**config.mk**
```make
export PLATFORM = ihp-sg13g2
export DESIGN_NAME = multicycle_control_fsm
export DESIGN_NICKNAME = d
export VERILOG_FILES = /design/src/rtl/multicycle_control_fsm.sv
export SDC_FILE = /design/constraint.sdc
export NUM_CORES = 1
export LEC_CHECK = 0
export BUFFER_PORTS_ARGS = -buffer_cell sg13g2_buf_1
export CORE_MARGIN = 25
export CORE_UTILIZATION = 40
export DETAILED_ROUTE_END_ITERATION = 8
export PLACE_DENSITY = 0.71
export SYNTH_ARGS = -nofsm -noshare
export SYNTH_HDL_FRONTEND = slang
export SYNTH_SLANG_ARGS = --single-unit
```
**constraint.sdc**
```tcl
create_clock -name clk -period 2.1 [get_ports clk]
set_input_delay 0.21 -clock clk [delete_from_list [all_inputs] [get_ports clk]]
set_output_delay 0.21 -clock clk [all_outputs]
set_load 0.005 [all_outputs]
```
**src/rtl/multicycle_control_fsm.sv**
```systemverilog
// -----------------------------------------------------------------------------
// multicycle_control_fsm
//
// Moore control FSM for a multi-cycle datapath with a shared instruction/data
// memory, IR, MDR, ALUOut and PC. It sequences R-type, ADDI/ANDI/ORI, LW/SW,
// BEQ/BNE/BGT/BGE/BLT/BLE and J/JAL. It waits on the memory ready handshake
// and parks in TRAP on an illegal opcode until reset.
//
// Ports
//   clk            rising-edge clock
//   rst_n          synchronous active-low reset
//   opcode         IR[31:26], sampled only in DECODE
//   mem_ready      memory completes the current read/write this cycle
//   pc_write       unconditional PC load
//   pc_write_cond  PC load if the branch_type condition holds
//   branch_type    0=EQ 1=NE 2=GT 3=GE 4=LT 5=LE
//   pc_source      0=ALU result 1=ALUOut 2=jump target
//   ir_write       IR load
//   iord           memory address select: 0=PC 1=ALUOut
//   mem_read       memory read request
//   mem_write      memory write request
//   mem_to_reg     writeback data: 0=ALUOut 1=MDR 2=PC (link)
//   reg_dst        writeback register: 0=rt 1=rd 2=$31
//   reg_write      register file write
//   alu_src_a      ALU A: 0=PC 1=rs
//   alu_src_b      ALU B: 0=rt 1=4 2=sext imm 3=sext imm<<2
//   ALUOp          0=ADD 1=SUB 2=AND 3=OR F=use funct
//   instr_done     one-cycle pulse in the final state of each instruction
//   illegal_op     high while parked in TRAP
// -----------------------------------------------------------------------------
module multicycle_control_fsm #(
   parameter int OPCODE_W = 6,
   parameter int ALUOP_W  = 4
) (
   input  logic                clk,
   input  logic                rst_n,
   input  logic [OPCODE_W-1:0] opcode,
   input  logic                mem_ready,
   output logic                pc_write,
   output logic                pc_write_cond,
   output logic [2:0]          branch_type,
   output logic [1:0]          pc_source,
   output logic                ir_write,
   output logic                iord,
   output logic                mem_read,
   output logic                mem_write,
   output logic [1:0]          mem_to_reg,
   output logic [1:0]          reg_dst,
   output logic                reg_write,
   output logic                alu_src_a,
   output logic [1:0]          alu_src_b,
   output logic [ALUOP_W-1:0]  ALUOp,
   output logic                instr_done,
   output logic                illegal_op
);

   localparam logic [OPCODE_W-1:0] OP_R    = OPCODE_W'(6'b000000);
   localparam logic [OPCODE_W-1:0] OP_J    = OPCODE_W'(6'b000010);
   localparam logic [OPCODE_W-1:0] OP_JAL  = OPCODE_W'(6'b000011);
   localparam logic [OPCODE_W-1:0] OP_BEQ  = OPCODE_W'(6'b000100);
   localparam logic [OPCODE_W-1:0] OP_BNE  = OPCODE_W'(6'b000101);
   localparam logic [OPCODE_W-1:0] OP_ADDI = OPCODE_W'(6'b001000);
   localparam logic [OPCODE_W-1:0] OP_ANDI = OPCODE_W'(6'b001100);
   localparam logic [OPCODE_W-1:0] OP_ORI  = OPCODE_W'(6'b001101);
   localparam logic [OPCODE_W-1:0] OP_BGT  = OPCODE_W'(6'b001110);
   localparam logic [OPCODE_W-1:0] OP_BGE  = OPCODE_W'(6'b010001);
   localparam logic [OPCODE_W-1:0] OP_BLT  = OPCODE_W'(6'b010010);
   localparam logic [OPCODE_W-1:0] OP_BLE  = OPCODE_W'(6'b010011);
   localparam logic [OPCODE_W-1:0] OP_LW   = OPCODE_W'(6'b100011);
   localparam logic [OPCODE_W-1:0] OP_SW   = OPCODE_W'(6'b101011);

   localparam logic [ALUOP_W-1:0] ALU_ADD   = ALUOP_W'(4'h0);
   localparam logic [ALUOP_W-1:0] ALU_SUB   = ALUOP_W'(4'h1);
   localparam logic [ALUOP_W-1:0] ALU_AND   = ALUOP_W'(4'h2);
   localparam logic [ALUOP_W-1:0] ALU_OR    = ALUOP_W'(4'h3);
   localparam logic [ALUOP_W-1:0] ALU_FUNCT = ALUOP_W'(4'hF);

   typedef enum logic [3:0] {
      S_RST, S_FETCH, S_DECODE, S_EXEC_R, S_EXEC_I, S_ALU_WB, S_MEM_ADDR,
      S_MEM_RD, S_MEM_WB, S_MEM_WR, S_BRANCH, S_JUMP, S_TRAP
   } state_t;

   state_t              r_state;
   state_t              w_next;
   logic [OPCODE_W-1:0] r_op_q;

   // NOTE: sequential state uses non-blocking assignments so every register
   // samples the pre-edge values of its neighbours.
   always_ff @(posedge clk) begin
      if (!rst_n) begin
         r_state <= S_RST;
         r_op_q  <= '0;
      end else begin
         r_state <= w_next;
         if (r_state == S_DECODE) r_op_q <= opcode;
      end
   end

   always_comb begin
      // NOTE: every output and w_next gets a default first, so no path through
      // the case statement can leave a signal unassigned and infer a latch.
      w_next        = S_RST;
      pc_write      = 1'b0;
      pc_write_cond = 1'b0;
      branch_type   = 3'd0;
      pc_source     = 2'd0;
      ir_write      = 1'b0;
      iord          = 1'b0;
      mem_read      = 1'b0;
      mem_write     = 1'b0;
      mem_to_reg    = 2'd0;
      reg_dst       = 2'd0;
      reg_write     = 1'b0;
      alu_src_a     = 1'b0;
      alu_src_b     = 2'd0;
      ALUOp         = ALU_ADD;
      instr_done    = 1'b0;
      illegal_op    = 1'b0;

      case (r_state)
         S_RST: w_next = S_FETCH;

         S_FETCH: begin
            // PC+4 is computed every cycle, but IR and PC only load on the
            // cycle the memory actually delivers the instruction.
            mem_read  = 1'b1;
            alu_src_b = 2'd1;
            ir_write  = mem_ready;
            pc_write  = mem_ready;
            w_next    = mem_ready ? S_DECODE : S_FETCH;
         end

         S_DECODE: begin
            // Branch target (PC + imm<<2) is precomputed into ALUOut here.
            alu_src_b = 2'd3;
            case (opcode)
               OP_R:                             w_next = S_EXEC_R;
               OP_ADDI, OP_ANDI, OP_ORI:         w_next = S_EXEC_I;
               OP_LW, OP_SW:                     w_next = S_MEM_ADDR;
               OP_BEQ, OP_BNE, OP_BGT,
               OP_BGE, OP_BLT, OP_BLE:           w_next = S_BRANCH;
               OP_J, OP_JAL:                     w_next = S_JUMP;
               default:                          w_next = S_TRAP;
            endcase
         end

         S_EXEC_R: begin
            alu_src_a = 1'b1;
            ALUOp     = ALU_FUNCT;
            w_next    = S_ALU_WB;
         end

         S_EXEC_I: begin
            alu_src_a = 1'b1;
            alu_src_b = 2'd2;
            case (r_op_q)
               OP_ANDI: ALUOp = ALU_AND;
               OP_ORI:  ALUOp = ALU_OR;
               default: ALUOp = ALU_ADD;
            endcase
            w_next = S_ALU_WB;
         end

         S_ALU_WB: begin
            reg_write  = 1'b1;
            reg_dst    = (r_op_q == OP_R) ? 2'd1 : 2'd0;
            instr_done = 1'b1;
            w_next     = S_FETCH;
         end

         S_MEM_ADDR: begin
            alu_src_a = 1'b1;
            alu_src_b = 2'd2;
            w_next    = (r_op_q == OP_LW) ? S_MEM_RD : S_MEM_WR;
         end

         S_MEM_RD: begin
            mem_read = 1'b1;
            iord     = 1'b1;
            w_next   = mem_ready ? S_MEM_WB : S_MEM_RD;
         end

         S_MEM_WB: begin
            reg_write  = 1'b1;
            mem_to_reg = 2'd1;
            instr_done = 1'b1;
            w_next     = S_FETCH;
         end

         S_MEM_WR: begin
            // A store retires on the cycle the memory accepts it.
            mem_write  = 1'b1;
            iord       = 1'b1;
            instr_done = mem_ready;
            w_next     = mem_ready ? S_FETCH : S_MEM_WR;
         end

         S_BRANCH: begin
            alu_src_a     = 1'b1;
            ALUOp         = ALU_SUB;
            pc_write_cond = 1'b1;
            pc_source     = 2'd1;
            case (r_op_q)
               OP_BNE:  branch_type = 3'd1;
               OP_BGT:  branch_type = 3'd2;
               OP_BGE:  branch_type = 3'd3;
               OP_BLT:  branch_type = 3'd4;
               OP_BLE:  branch_type = 3'd5;
               default: branch_type = 3'd0;
            endcase
            instr_done = 1'b1;
            w_next     = S_FETCH;
         end

         S_JUMP: begin
            pc_write   = 1'b1;
            pc_source  = 2'd2;
            instr_done = 1'b1;
            // PC already holds PC+4 from FETCH, which is the link value.
            if (r_op_q == OP_JAL) begin
               reg_write  = 1'b1;
               reg_dst    = 2'd2;
               mem_to_reg = 2'd2;
            end
            w_next = S_FETCH;
         end

         S_TRAP: begin
            illegal_op = 1'b1;
            w_next     = S_TRAP;
         end

         default: w_next = S_RST;
      endcase
   end

endmodule

```
==> results.md, run 1 <==
- The flow ran to the end, and the final reports show no timing, DRC or antenna violations.
- The final antenna diode count is 0.
- The global-route wire length before repair is 7.09 mm.
- The worst register-to-register path ends at r_op_q[0].
- The switching power of the nets is 101 uW.
- The post-cts gate resize count is 0.
- The cell area reported after detailed placement is 2130 sq um.
- The class of the most critical hold timing path is input pin to flip-flop.
- Data on the critical path arrives at its endpoint at 1.25 ns.
- In the post-synthesis netlist, the biggest area contributors are dfrbpq_1 26%, nor2_1 7.4%, o21ai_1 6.3%.
- The area of all placed cells without fillers is 2160 sq um.
- The period utilization is 0.697.
- The clock latency on the worst-skew pair is 0.16 ns.
- The placed wire-length estimate after detailed placement is 3.71 mm.
- Synthesis inferred 10 register bits.
- Across the run, the number of max-cap violations was 0.
- For the final routed database, the setup TNS stands at 0 ns.
- The TritonCTS clock tree is built.
- The worst path in the final design needs a cycle of 1.46 ns, including I/O delays and setup.
- For the worst flop-to-flop path, the logic depth is 5.
- Setup repair after global routing left no endpoint under its margin.
- In this run the register-to-register setup slack is 0.85 ns.
- The number of global-route vias before repair is 1132.
- The die covers 14000 sq um.
- The placer's final routability congestion estimate is 0.571.
- The max-slew violation count was 0.
- The die height is 118 um.
- The startpoint class of the critical path is a flip-flop.
- The largest net degree at the start of global routing is 9.
- The core region is 4350 sq um.
- Timing would allow up to 683 MHz.
- The share of synthesized area in the top cell type comes to 0.263.
- Counting instances in the post-synthesis netlist gives the leading cell types as 19 x nor2_1, 13 x o21ai_1, 12 x nand2_1.
- In this run the number of H-tree levels came out at 1.
- The number of hold violations in the final report is 0.
- For the pin with the worst max-slew slack, the measured transition is 0.305 ns.
- The biggest area contributor in the post-synthesis netlist is dfrbpq_1.
- For this run, the leading register cell type out of synthesis is dfrbpq_1.
- The number of vias in the routed layout is 1164.
- The layout cell share with drive strength beyond 1 is 0.0505.
- The average cell area after synthesis is 12.1 sq um.
- The largest single stage delay on the critical path is 0.25 ns.
- Of the total power, the clock network draws 0.155.
- The startpoint-to-endpoint class of the critical path is flip-flop to primary output.
- Data on the critical path is required at its endpoint by 1.89 ns.
- Clock-pin slew was measured on the worst setup and hold paths at 0.06 ns.
- The die width is 118 um.
- The mean number of vias per cell is 5.88.
- The Metal2 wire length is 2.14 mm.
- After detailed routing, the number of remaining DRC violations is 0.
- The number of hold buffers added after CTS was 0.
- The maximum resistive drop on vdd is 2.28 mV.
- Yosys instantiated no cell more often than nor2_1.
- For this block, the initial DRC count from the detailed router was 130.
- Row generation in the floorplan step produced 17 rows.
- The number of antenna violations at the first check in global routing is 0.
- The worst hold path was traced through 3 stages.
- The final net count is 209.
- The switching part of the total power is 0.232.
- The critical path's most frequent cell is buf_1.
- The count of nets left with antenna violations once routing finished came out at 0.
- The starting density of the core is 0.428.
- Dividing total power by cell area gives a power density of 202 nW/um^2.
- The worst path meets setup with 0.636 ns of slack.
- The clock passes through at most 2 buffers.
- The number of setup violations in the final report is 0.
- The first TritonRoute pass finished after 4 iterations.
- After detailed routing, no signal wire sits above Metal4.
- The post-placement setup slack is 0.825 ns.
- In this run the clock root is driven by a buf_2.
- Of the total power, combinational logic draws 0.221.
- The number of max-fanout violations in the final report is 0.
- The number of unique standard cell types used by synthesis is 28.
- Of the synthesized area, sequential elements account for 0.263.
- The worst-case headroom to the max-slew limit is 0.878.
- Input and output buffers added on the ports amount to 33.
- The internal power consumption is 334 uW.
- The final layout contains routed wiring with a total length of 4.37 mm.
- The final global-route overflow total is 0.
- The endpoint of the worst hold-timing path is r_state[3].
- Pin placement for this block handled 34 I/O pins.
- The routed wire length on Metal4 is 123 um.
- The share of total power dissipated in sequential elements is 0.624.
- Clock skew on the completed layout was measured at 0.00601 ns.
- The per-cell routed wire length is 22.1 um.
- In the detailed route, the total length drawn on Metal3 is 2.11 mm.
- Along the worst path, the maximum fanout reaches 8.
- Traced cell by cell, the critical path runs through buf_1 > nand2b_2 > nor2_2 > nand2b_1 > nor4_1 > buf_1.
- The analysis attributes to cell leakage a power of 0.142 uW.
- The number of setup buffers added after CTS is 0.
- The highest-delay cell along the critical path is dfrbpq_1.
- The number of warnings reported in the yosys synthesis log is 1.
- For this design, the sink count on the clock tree is 10.
- The startpoint of the most critical register-to-register path is r_state[2].
- The number of CTS-inserted buffers is 3.
- The aggregate global-route resource usage is 0.0437.
- Across the placement rows, the number of tap cells is 0.
- In this run the most critical hold path is launched from rst_n.
- Counting every instance in the synthesized netlist gives 154.
- The worst setup path is captured at a primary output.
- The layout overhead on the synthesized area is 16.1%.
- In this run the cell area of the synthesized design comes to 1860 sq um.
[per-stage QoR]
| stage | hold slack (ns) | total power (uW) | cells | util |
|---|---|---|---|---|
| final | 0.282 | 436 | 198 | 0.497 |
| after global routing | 0.286 | 457 | 198 | 0.497 |
| after CTS | 0.282 | 438 | 198 | 0.497 |
| after detailed placement | 0.421 | 372 | 195 | 0.491 |
| after global placement | 0.417 | 370 | 195 | 0.491 |
| after floorplan | 0.297 | 341 | 163 | - |
[state kept, by name, summed over array words and instances, names as in the netlist]
register,cells
r_op_q,6
r_state,4
[cell families (layout without fill, tap and decap cells)]
logic type                count (synthesis)  count (layout)  synth area share
other                                     1              10           0.00390
AOI/OAI and AO/OA                        27              27             0.135
DFF                                      10              10             0.263
muxes                                     6               6            0.0585
buffers and inverters                    14              49            0.0634
xor gates and xnor gates                  1               1           0.00780
and+or+nand+nor                          95              95             0.468
[worst max-delay path: cells and delay by family (launching register included)]
kind | cells | cell delay [ns]
buffers and inverters | 2 | 0.31
flip-flops | 1 | 0.25
AND/OR/NAND/NOR | 4 | 0.54
[per-layer routing]
metal   GRT usage  up-vias
Metal3     0.0676       26
Metal4          0        0
Metal5          0        -
Metal2      0.113      524
Metal1          -      614
[final cells by class]
cell class / instances / area [sq um]
clock buffers: 3 / 27.2
inverters: 5 / 27.2
fillers: 274 / 2190
repair buffers: 41 / 298
multi-input cells: 129 / 1250
flip-flops and latches: 10 / 490
tie cells: 10 / 72.6
[cells in the final DEF (no fill, tap or decap), types with 5 or more instances in the layout]
cell / n
nand3_1: 5
nor2_1: 19
a21oi_1: 10
nor2b_1: 11
tiehi: 10
nand2b_1: 6
inv_1: 5
o21ai_1: 13
nand4_1: 5
buf_1: 41
dfrbpq_1: 10
and2_1: 8
nand2_1: 12
mux2_1: 6
nor3_1: 7
[power groups by stage]
stage	logic [uW]	registers [uW]	clock network, uW
6_report	96.2	272	67.7
3_3_place_gp	93.8	276	0
3_5_place_dp	95.9	276	0
5_1_grt	108	273	76.7
2_1_floorplan	66.5	274	0
4_1_cts	96.1	272	69.7
[worst max path at each step]
stage / from / cells past startpoint / to / slack [ns]
after global placement: r_state[3] / 6 / branch_type[0] / 0.88
after global routing: r_state[1] / 7 / reg_write / 0.49
after detailed placement: r_state[3] / 6 / branch_type[0] / 0.83
after CTS: r_state[3] / 6 / branch_type[0] / 0.63
after floorplan: r_op_q[1] / 4 / reg_dst[1] / 1.13
final: r_state[3] / 6 / branch_type[0] / 0.64
Power figures use the tool's default switching activity.
==> inputs of run 2 (changes only) <==
Settings changed: ABC_AREA from default to 1, PLACE_DENSITY 0.71 to 0.75.
Clock period 2.1 ns to 1.2 ns, I/O delays scaled along.
==> results.md, run 2 <==
- The total leakage power is 0.115 uW (was 0.142 uW).
- The total power density per cell area is 413 nW/um^2 (was 202 nW/um^2).
- The area of the die is 13100 sq um (was 14000 sq um).
- The final global-route overflow total is 0 (unchanged).
- The largest net degree at the start of global routing is 9 (unchanged).
- The global-route wire length before repair is 6.06 mm (was 7.09 mm).
- The final net count came to 211 (was 209).
- Largest cells by area after synthesis: dfrbpq_1 29%, nand2_1 13%, nor2_1 9.6% (was dfrbpq_1 26%, nor2_1 7.4%, o21ai_1 6.3%).
- Cell Chain, Critical Path: inv_4 > nor2_2 > nand2_2 > nor2_2 > inv_1 > nand2_1 > buf_1 (was buf_1 > nand2b_2 > nor2_2 > nand2b_1 > nor4_1 > buf_1).
- The final hold slack was 0.200 ns (was 0.282 ns).
- The cell area reported after detailed placement is 1930 sq um (was 2130 sq um).
- The maximum buffer depth of the clock tree is 2 (unchanged).
- Most frequent cells in the layout: 35 x buf_1, 29 x nand2_1, 23 x inv_1 (was 41 x buf_1, 19 x nor2_1, 13 x o21ai_1).
- The placer's final routability congestion estimate is 0.552 (was 0.571).
- The number of unique standard cell types used by synthesis was 23 (was 28).
- The violation count after the first detailed-routing iteration was 86 (was 130).
- The library cell with the largest summed area after synthesis is dfrbpq_1 (unchanged).
- The TritonCTS clock tree is built (unchanged).
- The average cell area after synthesis is 10.8 sq um (was 12.1 sq um).
- The max-slew violation count is 0 (unchanged).
- The launching element of the worst setup path was r_state[1] (was r_state[3]).
- The flip-flop and latch count after synthesis was 10 (unchanged).
- The endpoint of the worst hold-timing path is r_op_q[2] (was r_state[3]).
- The layout cell share with drive strength beyond 1 came to 0.130 (was 0.0505).
- Status: complete, no violations (unchanged).
- The clock-pin slew reported for the worst setup and hold paths after clock tree synthesis is 0.06 ns (about the same).
- The share of Yosys cell area claimed by the top area cell type was 0.294 (was 0.263).
- The area of the core is 3860 sq um (was 4350 sq um).
- The critical path endpoint category is a primary output (unchanged).
- The maximum resistive drop on vdd is 2.79 mV (was 2.28 mV).
- The cell row count is 16 (was 17).
- The number of H-tree levels is 1 (unchanged).
- The family with the most delay on the worst path is simple AND/OR/NAND/NOR gates (unchanged).
- The number of setup violations in the final report is 0 (unchanged).
- The clock period minus final worst setup slack is 1.10 ns.
- The number of max-fanout violations in the final report is 0 (unchanged).
- The number of global-route vias before repair came to 1024 (was 1132).
- The depth of the critical timing path with buffers and inverters included is 7 (was 6).
- The total number of tap cells is 0 (unchanged).
- The final setup skew was 0.00415 ns (was 0.00601 ns).
- The number of warnings reported in the yosys synthesis log is 1 (unchanged).
- The mean number of vias per cell is 5.49 (was 5.88).
- The logic depth of the worst register-to-register path came to 7 (was 5).
- The largest stage delay on the critical path is 0.23 ns (was 0.25 ns).
- The root buffer cell is buf_2 (unchanged).
- The starting density of the core is 0.432 (was 0.428).
- The die height came to 115 um (was 118 um).
- The layout overhead on the synthesized area came to 21.0% (was 16.1%).
- The routed wire length on Metal4 was 165 um (was 123 um).
- The number of antenna violations at the first check in global routing is 0 (unchanged).
- The Metal2 wire length is 1.87 mm (was 2.14 mm).
- Leading registers by flop count: r_op_q (6), r_state (4) (unchanged).
- Most frequent cells after synthesis: 31 x nand2_1, 24 x inv_1, 22 x nor2_1 (was 19 x nor2_1, 13 x o21ai_1, 12 x nand2_1).
- The number of sinks driven by the clock tree is 10 (unchanged).
- The number of instances on the worst hold path is 3 (unchanged).
- The clock latency on the worst-skew pair was 0.16 ns (about the same).
- The sequential-to-total area share from yosys stat came to 0.294 (was 0.263).
- The critical path's most frequent cell is nor2_2 (was buf_1).
- The number of vias in the routed layout is 1097 (was 1164).
- The summed instance area of the synthesized netlist is 1670 sq um (was 1860 sq um).
- The number of CTS-inserted buffers is 3 (unchanged).
- The die width is 115 um (was 118 um).
- The data arrival at the endpoint of the critical path is 0.98 ns (was 1.25 ns).
- The final antenna diode count is 0 (unchanged).
- The fmax is 909 MHz.
- The number of I/O pins is 34 (unchanged).
- The worst-case headroom to the max-slew limit is 0.921 (was 0.878).
- The first-pass iteration count of the detailed router is 4 (unchanged).
- The endpoint of the lowest-slack register-to-register path is r_op_q[3] (was r_op_q[0]).
- The max-capacitance violation count is 0 (unchanged).
- The critical path data required time was 1.08 ns (was 1.89 ns).
- The prevailing post-synth register cell is dfrbpq_1 (unchanged).
- The startpoint-to-endpoint class of the critical path is flip-flop to primary output (unchanged).
- The largest fanout on the critical path is 6 (was 8).
- The number of hold violations in the final report came to 0 (unchanged).
- The number of buffers inserted by hold repair at cts came to 0 (unchanged).
- The class of the most critical hold timing path is input pin to flip-flop (unchanged).
- The setup slack of the most critical reg-to-reg path is 0.17 ns (was 0.85 ns).
- The most common cell after layout, fill and taps aside is buf_1 (unchanged).
- The count of input and output buffers was 33 (unchanged).
- The startpoint of the most critical hold path was rst_n (unchanged).
- Dividing the final minimum period by the clock period gives 0.916.
- The top register by number of flip-flops is r_op_q (unchanged).
- The highest-delay cell along the critical path is dfrbpq_2 (was dfrbpq_1).
- The area of all placed cells without fillers is 2020 sq um (was 2160 sq um).
- The flip-flop count of the largest register after layout is 6 (unchanged).
- The routed length on Metal3 is 1.97 mm (was 2.11 mm).
- The aggregate global-route resource usage was 0.0418 (was 0.0437).
- The post-detailed-route DRC marker count is 0 (unchanged).
- The number of buffers and inverters on the critical path is 3 (was 2).
- The post-route antenna net violation count is 0 (unchanged).
- The placed wire-length estimate after detailed placement is 3.48 mm (was 3.71 mm).
- The transition at the pin with the smallest max-transition slack is 0.198 ns (was 0.305 ns).
- The per-cell routed wire length was 20.0 um (was 22.1 um).
- The leading cell type by number of instances after synthesis is nand2_1 (was nor2_1).
- The startpoint of the most critical register-to-register path is r_state[1] (was r_state[2]).
- Unrepaired setup endpoints after global routing: yes (was no).
- The gate count of the mapped netlist is 155 (was 154).
- The startpoint class of the critical path is a flip-flop (unchanged).
- The final wirelength came to 4.00 mm (was 4.37 mm).
[run 2: cell types whose count changed in the layout (fill, tap and decap cells not counted), sizes merged, moves of 7 or more]
cell,previous run,this run
inv,5,28
nand2,12,32
nor2b,12,3
and2,8,0
nand2b,8,1
[run 2: cells by family (layout without fill, tap and decap cells)]
logic type / Yosys count / count (layout) / synth area share
compound gates: 27 / 27 / 0.151
flops: 10 / 10 / 0.294
simple gates: 85 / 85 / 0.423
other cells: 1 / 10 / 0.00435
buf+inv: 32 / 68 / 0.127
[run 2: worst max path at each step]
stage	slack [ns]	end
after detailed placement	0.17	branch_type[2]
after floorplan	0.32	reg_dst[1]
after global routing	-0.002	ALUOp[0]
after global placement	0.21	reg_write
final	0.10	alu_src_b[0]
after CTS	0.0003	reg_dst[0]
[run 2: layout make-up]
| type | instances | area [sq um] |
|---|---|---|
| fill | 266 | 1840 |
| multi-input combinational | 112 | 980 |
| timing repair buffer | 37 | 272 |
| tie | 10 | 72.6 |
| clock buffer | 3 | 27.2 |
| inverter | 28 | 169 |
| sequential | 10 | 497 |
[run 2: metrics by stage]
step	TNS [ns]	util	instances	total power (uW)	setup WS, ns
final	0	0.523	200	833	0.100
after detailed placement	0	0.501	194	714	0.167
after floorplan	0	-	164	643	0.322
after global routing	-0.00165	0.523	200	880	-0.00165
after global placement	0	0.501	194	707	0.209
after CTS	0	0.510	197	827	0.000335
[run 2: repair_timing]
| action | 4_1_cts | 5_1_grt |
|---|---|---|
| pin swaps | 0 | 2 |
| setup endpoints to repair | 2 | 8 |
| resized for setup | 2 | 10 |
| setup buffers | 0 | 3 |
[run 2: worst register-to-register path, stage delays in order (launching register included)]
cell      delay, ns
dfrbpq_2       0.23
inv_4          0.04
nor2_2         0.08
nand2_2        0.09
nor2_2         0.12
buf_1          0.18
o21ai_1        0.09
a21oi_1        0.08
[run 2: power by group]
group	switching [uW]	internal (uW)
sequential	25.2	490
combinational	136	70.0
clock	62.2	49.6
total	223	609
[run 2: metal layers]
metal / GRT usage / part of all wire / vias to the layer above
Metal2: 0.105 / 0.47 / 484
Metal1: - / - / 581
Metal4: 0 / 0.041 / 0
Metal3: 0.0669 / 0.49 / 32
Metal5: 0 / 0 / -
==> inputs of run 3 (changes only) <==
Settings changed: CORE_AREA from default to 25 25 88 91, CORE_MARGIN 25 to default, CORE_UTILIZATION 40 to default, DIE_AREA from default to 0 0 113 116, PLACE_DENSITY 0.75 to 0.79.
==> results.md, run 3 (same netlist as run 2, synthesis figures left out) <==
- The post-detailed-route DRC marker count is 0 (unchanged).
- The count of input and output buffers was 33 (unchanged).
- The number of buffers inserted by hold repair at cts was 0 (unchanged).
- The startpoint of the most critical hold path is opcode[3] (was rst_n).
- The number of global-route vias before repair came to 1042 (was 1024).
- The aggregate global-route resource usage was 0.0387 (was 0.0418).
- The largest fanout on the critical path is 5 (was 6).
- The combinational fraction of design power is 0.242 (was 0.247).
- The layout cell share with drive strength beyond 1 came to 0.114 (was 0.130).
- The setup slack of the most critical reg-to-reg path is 0.17 ns (about the same).
- The layout overhead on the synthesized area is 21.9% (was 21.0%).
- The non-filler instance count after layout came to 201 (was 200).
- The area of the die is 13100 sq um (about the same).
- The number of H-tree levels was 1 (unchanged).
- The placer's final routability congestion estimate is 0.538 (was 0.552).
- The switching power of the nets is 218 uW (was 223 uW).
- The worst-case headroom to the max-slew limit is 0.915 (was 0.921).
- The number of vias in the routed layout is 1048 (was 1097).
- Cell Chain, Critical Path: inv_1 > nor2_2 > inv_2 > nor3_2 > nand3_1 > nand3b_1 > buf_1 (was inv_4 > nor2_2 > nand2_2 > nor2_2 > inv_1 > nand2_1 > buf_1).
- The class of the most critical hold timing path is input pin to flip-flop (unchanged).
- The startpoint-to-endpoint class of the critical path is flip-flop to primary output (unchanged).
- The number of setup violations in the final report was 0 (unchanged).
- The critical path endpoint category is a primary output (unchanged).
- The root buffer cell is buf_2 (unchanged).
- The die width was 113 um (was 115 um).
- The data arrival at the endpoint of the critical path came to 0.98 ns (about the same).
- Status: complete, no violations (unchanged).
- The clock-pin slew reported for the worst setup and hold paths after clock tree synthesis was 0.06 ns (about the same).
- The final antenna diode count came to 0 (unchanged).
- The mean number of vias per cell is 5.21 (was 5.49).
- The global-route wire length before repair is 5.93 mm (was 6.06 mm).
- The number of sinks driven by the clock tree is 10 (unchanged).
- The max-slew violation count was 0 (unchanged).
- The startpoint class of the critical path is a flip-flop (unchanged).
- The final net count is 212 (was 211).
- Most frequent cells in the layout: 38 x buf_1, 30 x nand2_1, 24 x inv_1 (was 35 x buf_1, 29 x nand2_1, 23 x inv_1).
- The area of the core is 4010 sq um (was 3860 sq um).
- The maximum resistive drop on vdd was 7.58 mV (was 2.79 mV).
- The final global-route overflow total was 0 (unchanged).
- The cell row count was 17 (was 16).
- The startpoint of the most critical register-to-register path is r_state[1] (unchanged).
- The final setup skew is 0.00453 ns (was 0.00415 ns).
- Leading registers by flop count: r_op_q (6), r_state (4) (unchanged).
- The TritonCTS clock tree is built (unchanged).
- The number of CTS-inserted buffers is 3 (unchanged).
- The first-pass iteration count of the detailed router is 4 (unchanged).
- The switching part of the total power is 0.263 (was 0.268).
- The largest net degree at the start of global routing is 9 (unchanged).
- The critical path data required time is 1.08 ns (about the same).
- The number of max-fanout violations in the final report came to 0 (unchanged).
- The fmax is 909 MHz (about the same).
- The number of antenna violations at the first check in global routing is 0 (unchanged).
- The per-cell routed wire length is 19.0 um (was 20.0 um).
- The total leakage power came to 0.123 uW (was 0.115 uW).
- The clock period minus final worst setup slack is 1.10 ns (about the same).
- The post-route antenna net violation count is 0 (unchanged).
- The utilization after layout is 0.507 (was 0.523).
- The fraction of power consumed by the clock network is 0.134 (about the same).
- The number of instances on the worst hold path came to 3 (unchanged).
- The die height came to 116 um (was 115 um).
- The period utilization came to 0.917 (was 0.916).
- The number of hold violations in the final report was 0 (unchanged).
- The final-layout setup total negative slack is 0 ns (unchanged).
- The overall power of the completed layout is 826 uW (was 833 uW).
- The violation count after the first detailed-routing iteration is 68 (was 86).
- The top register by number of flip-flops is r_op_q (unchanged).
- The transition at the pin with the smallest max-transition slack came to 0.212 ns (was 0.198 ns).
- The number of I/O pins came to 34 (unchanged).
- The max-capacitance violation count is 0 (unchanged).
- The internal power consumption is 609 uW (about the same).
- The highest-delay cell along the critical path is dfrbpq_2 (unchanged).
- The final wirelength came to 3.83 mm (was 4.00 mm).
- The largest stage delay on the critical path is 0.22 ns (was 0.23 ns).
- The endpoint of the worst hold-timing path is r_op_q[3] (was r_op_q[2]).
- The total number of tap cells came to 0 (unchanged).
- The maximum buffer depth of the clock tree is 2 (unchanged).
- The flip-flop count of the largest register after layout was 6 (unchanged).
- The total of fill cells in the finished design is 282 (was 266).
- The total power density per cell area was 407 nW/um^2 (was 413 nW/um^2).
- The most common cell after layout, fill and taps aside is buf_1 (unchanged).
- The endpoint of the lowest-slack register-to-register path is r_op_q[3] (unchanged).
- The clock latency on the worst-skew pair is 0.15 ns (was 0.16 ns).
- The total placed cells including tap cells is 195 (was 194).
- The logic depth of the worst register-to-register path is 7 (unchanged).
- The final hold slack is 0.189 ns (was 0.200 ns).
- The sequential group share of total power is 0.624 (was 0.619).
- The placed wire-length estimate after detailed placement came to 3.34 mm (was 3.48 mm).
- The starting density of the core is 0.416 (was 0.432).
[run 3: cell types whose count changed in the layout (fill, tap and decap cells not counted)]
cell / before / now
nor4_1: 2 / 1
nor3_1: 2 / 1
dfrbpq_1: 6 / 7
inv_2: 3 / 2
nor3_2: 2 / 3
nand2_2: 3 / 2
nand2_1: 29 / 30
inv_1: 23 / 24
dfrbpq_2: 4 / 3
buf_1: 35 / 38
buf_2: 5 / 3
nor4_2: 0 / 1
[run 3: area by class of cell]
| type | instances | area (sq um) | share of cell area |
|---|---|---|---|
| Clock buffer | 3 | 27.2 | 0.0134 |
| Inverter | 28 | 167 | 0.0821 |
| Multi-Input combinational cell | 112 | 994 | 0.489 |
| Sequential cell | 10 | 495 | 0.244 |
| Tie cell | 10 | 72.6 | 0.0357 |
| Timing Repair Buffer | 38 | 276 | 0.136 |
[run 3: repair_timing]
action,CTS,global route
gates resized for setup,0,9
setup buffers,0,3
setup endpoints to repair,0,13
[run 3: how the worst max path moves through the flow]
| stage | end | cells after the start | slack, ns | from |
|---|---|---|---|---|
| finish | reg_write | 7 | 0.1 | r_state[3] |
| global route | reg_write | 7 | -0.01 | r_state[3] |
| CTS | reg_write | 7 | 0.02 | r_state[3] |
| detailed placement | reg_write | 7 | 0.20 | r_state[3] |
| global placement | reg_write | 7 | 0.19 | r_state[3] |
| floorplan | reg_dst[1] | 7 | 0.32 | r_state[3] |
[run 3: per-stage QoR]
| step | setup slack, ns | area, sq um |
|---|---|---|
| floorplan | 0.322 | 1730 |
| global placement | 0.193 | 1940 |
| detailed placement | 0.198 | 1940 |
| CTS | 0.0166 | 1970 |
| global route | -0.0130 | 2030 |
| finish | 0.0995 | 2030 |
[run 3: power by group through the flow]
| stage | sequential (uW) | combinational [uW] | clock [uW] |
|---|---|---|---|
| detailed placement | 519 | 192 | 0 |
| finish | 515 | 200 | 111 |
| floorplan | 513 | 130 | 0 |
| CTS | 512 | 193 | 113 |
| global route | 518 | 230 | 124 |
| global placement | 518 | 190 | 0 |
[run 3: metal layers]
layer | share of wire | track usage | vias up | wire [um]
Metal1 | - | - | 583 | -
Metal2 | 0.54 | 0.0999 | 443 | 2070
Metal3 | 0.44 | 0.0591 | 22 | 1680
Metal4 | 0.019 | 0 | 0 | 73
Metal5 | 0 | 0 | - | 0
[run 3: worst max-delay path, delay by kind of cell, from the launching register on]
kind | cells | cell delay, ns
flip-flops | 1 | 0.22
AND/OR/NAND/NOR | 4 | 0.39
buffers and inverters | 3 | 0.21
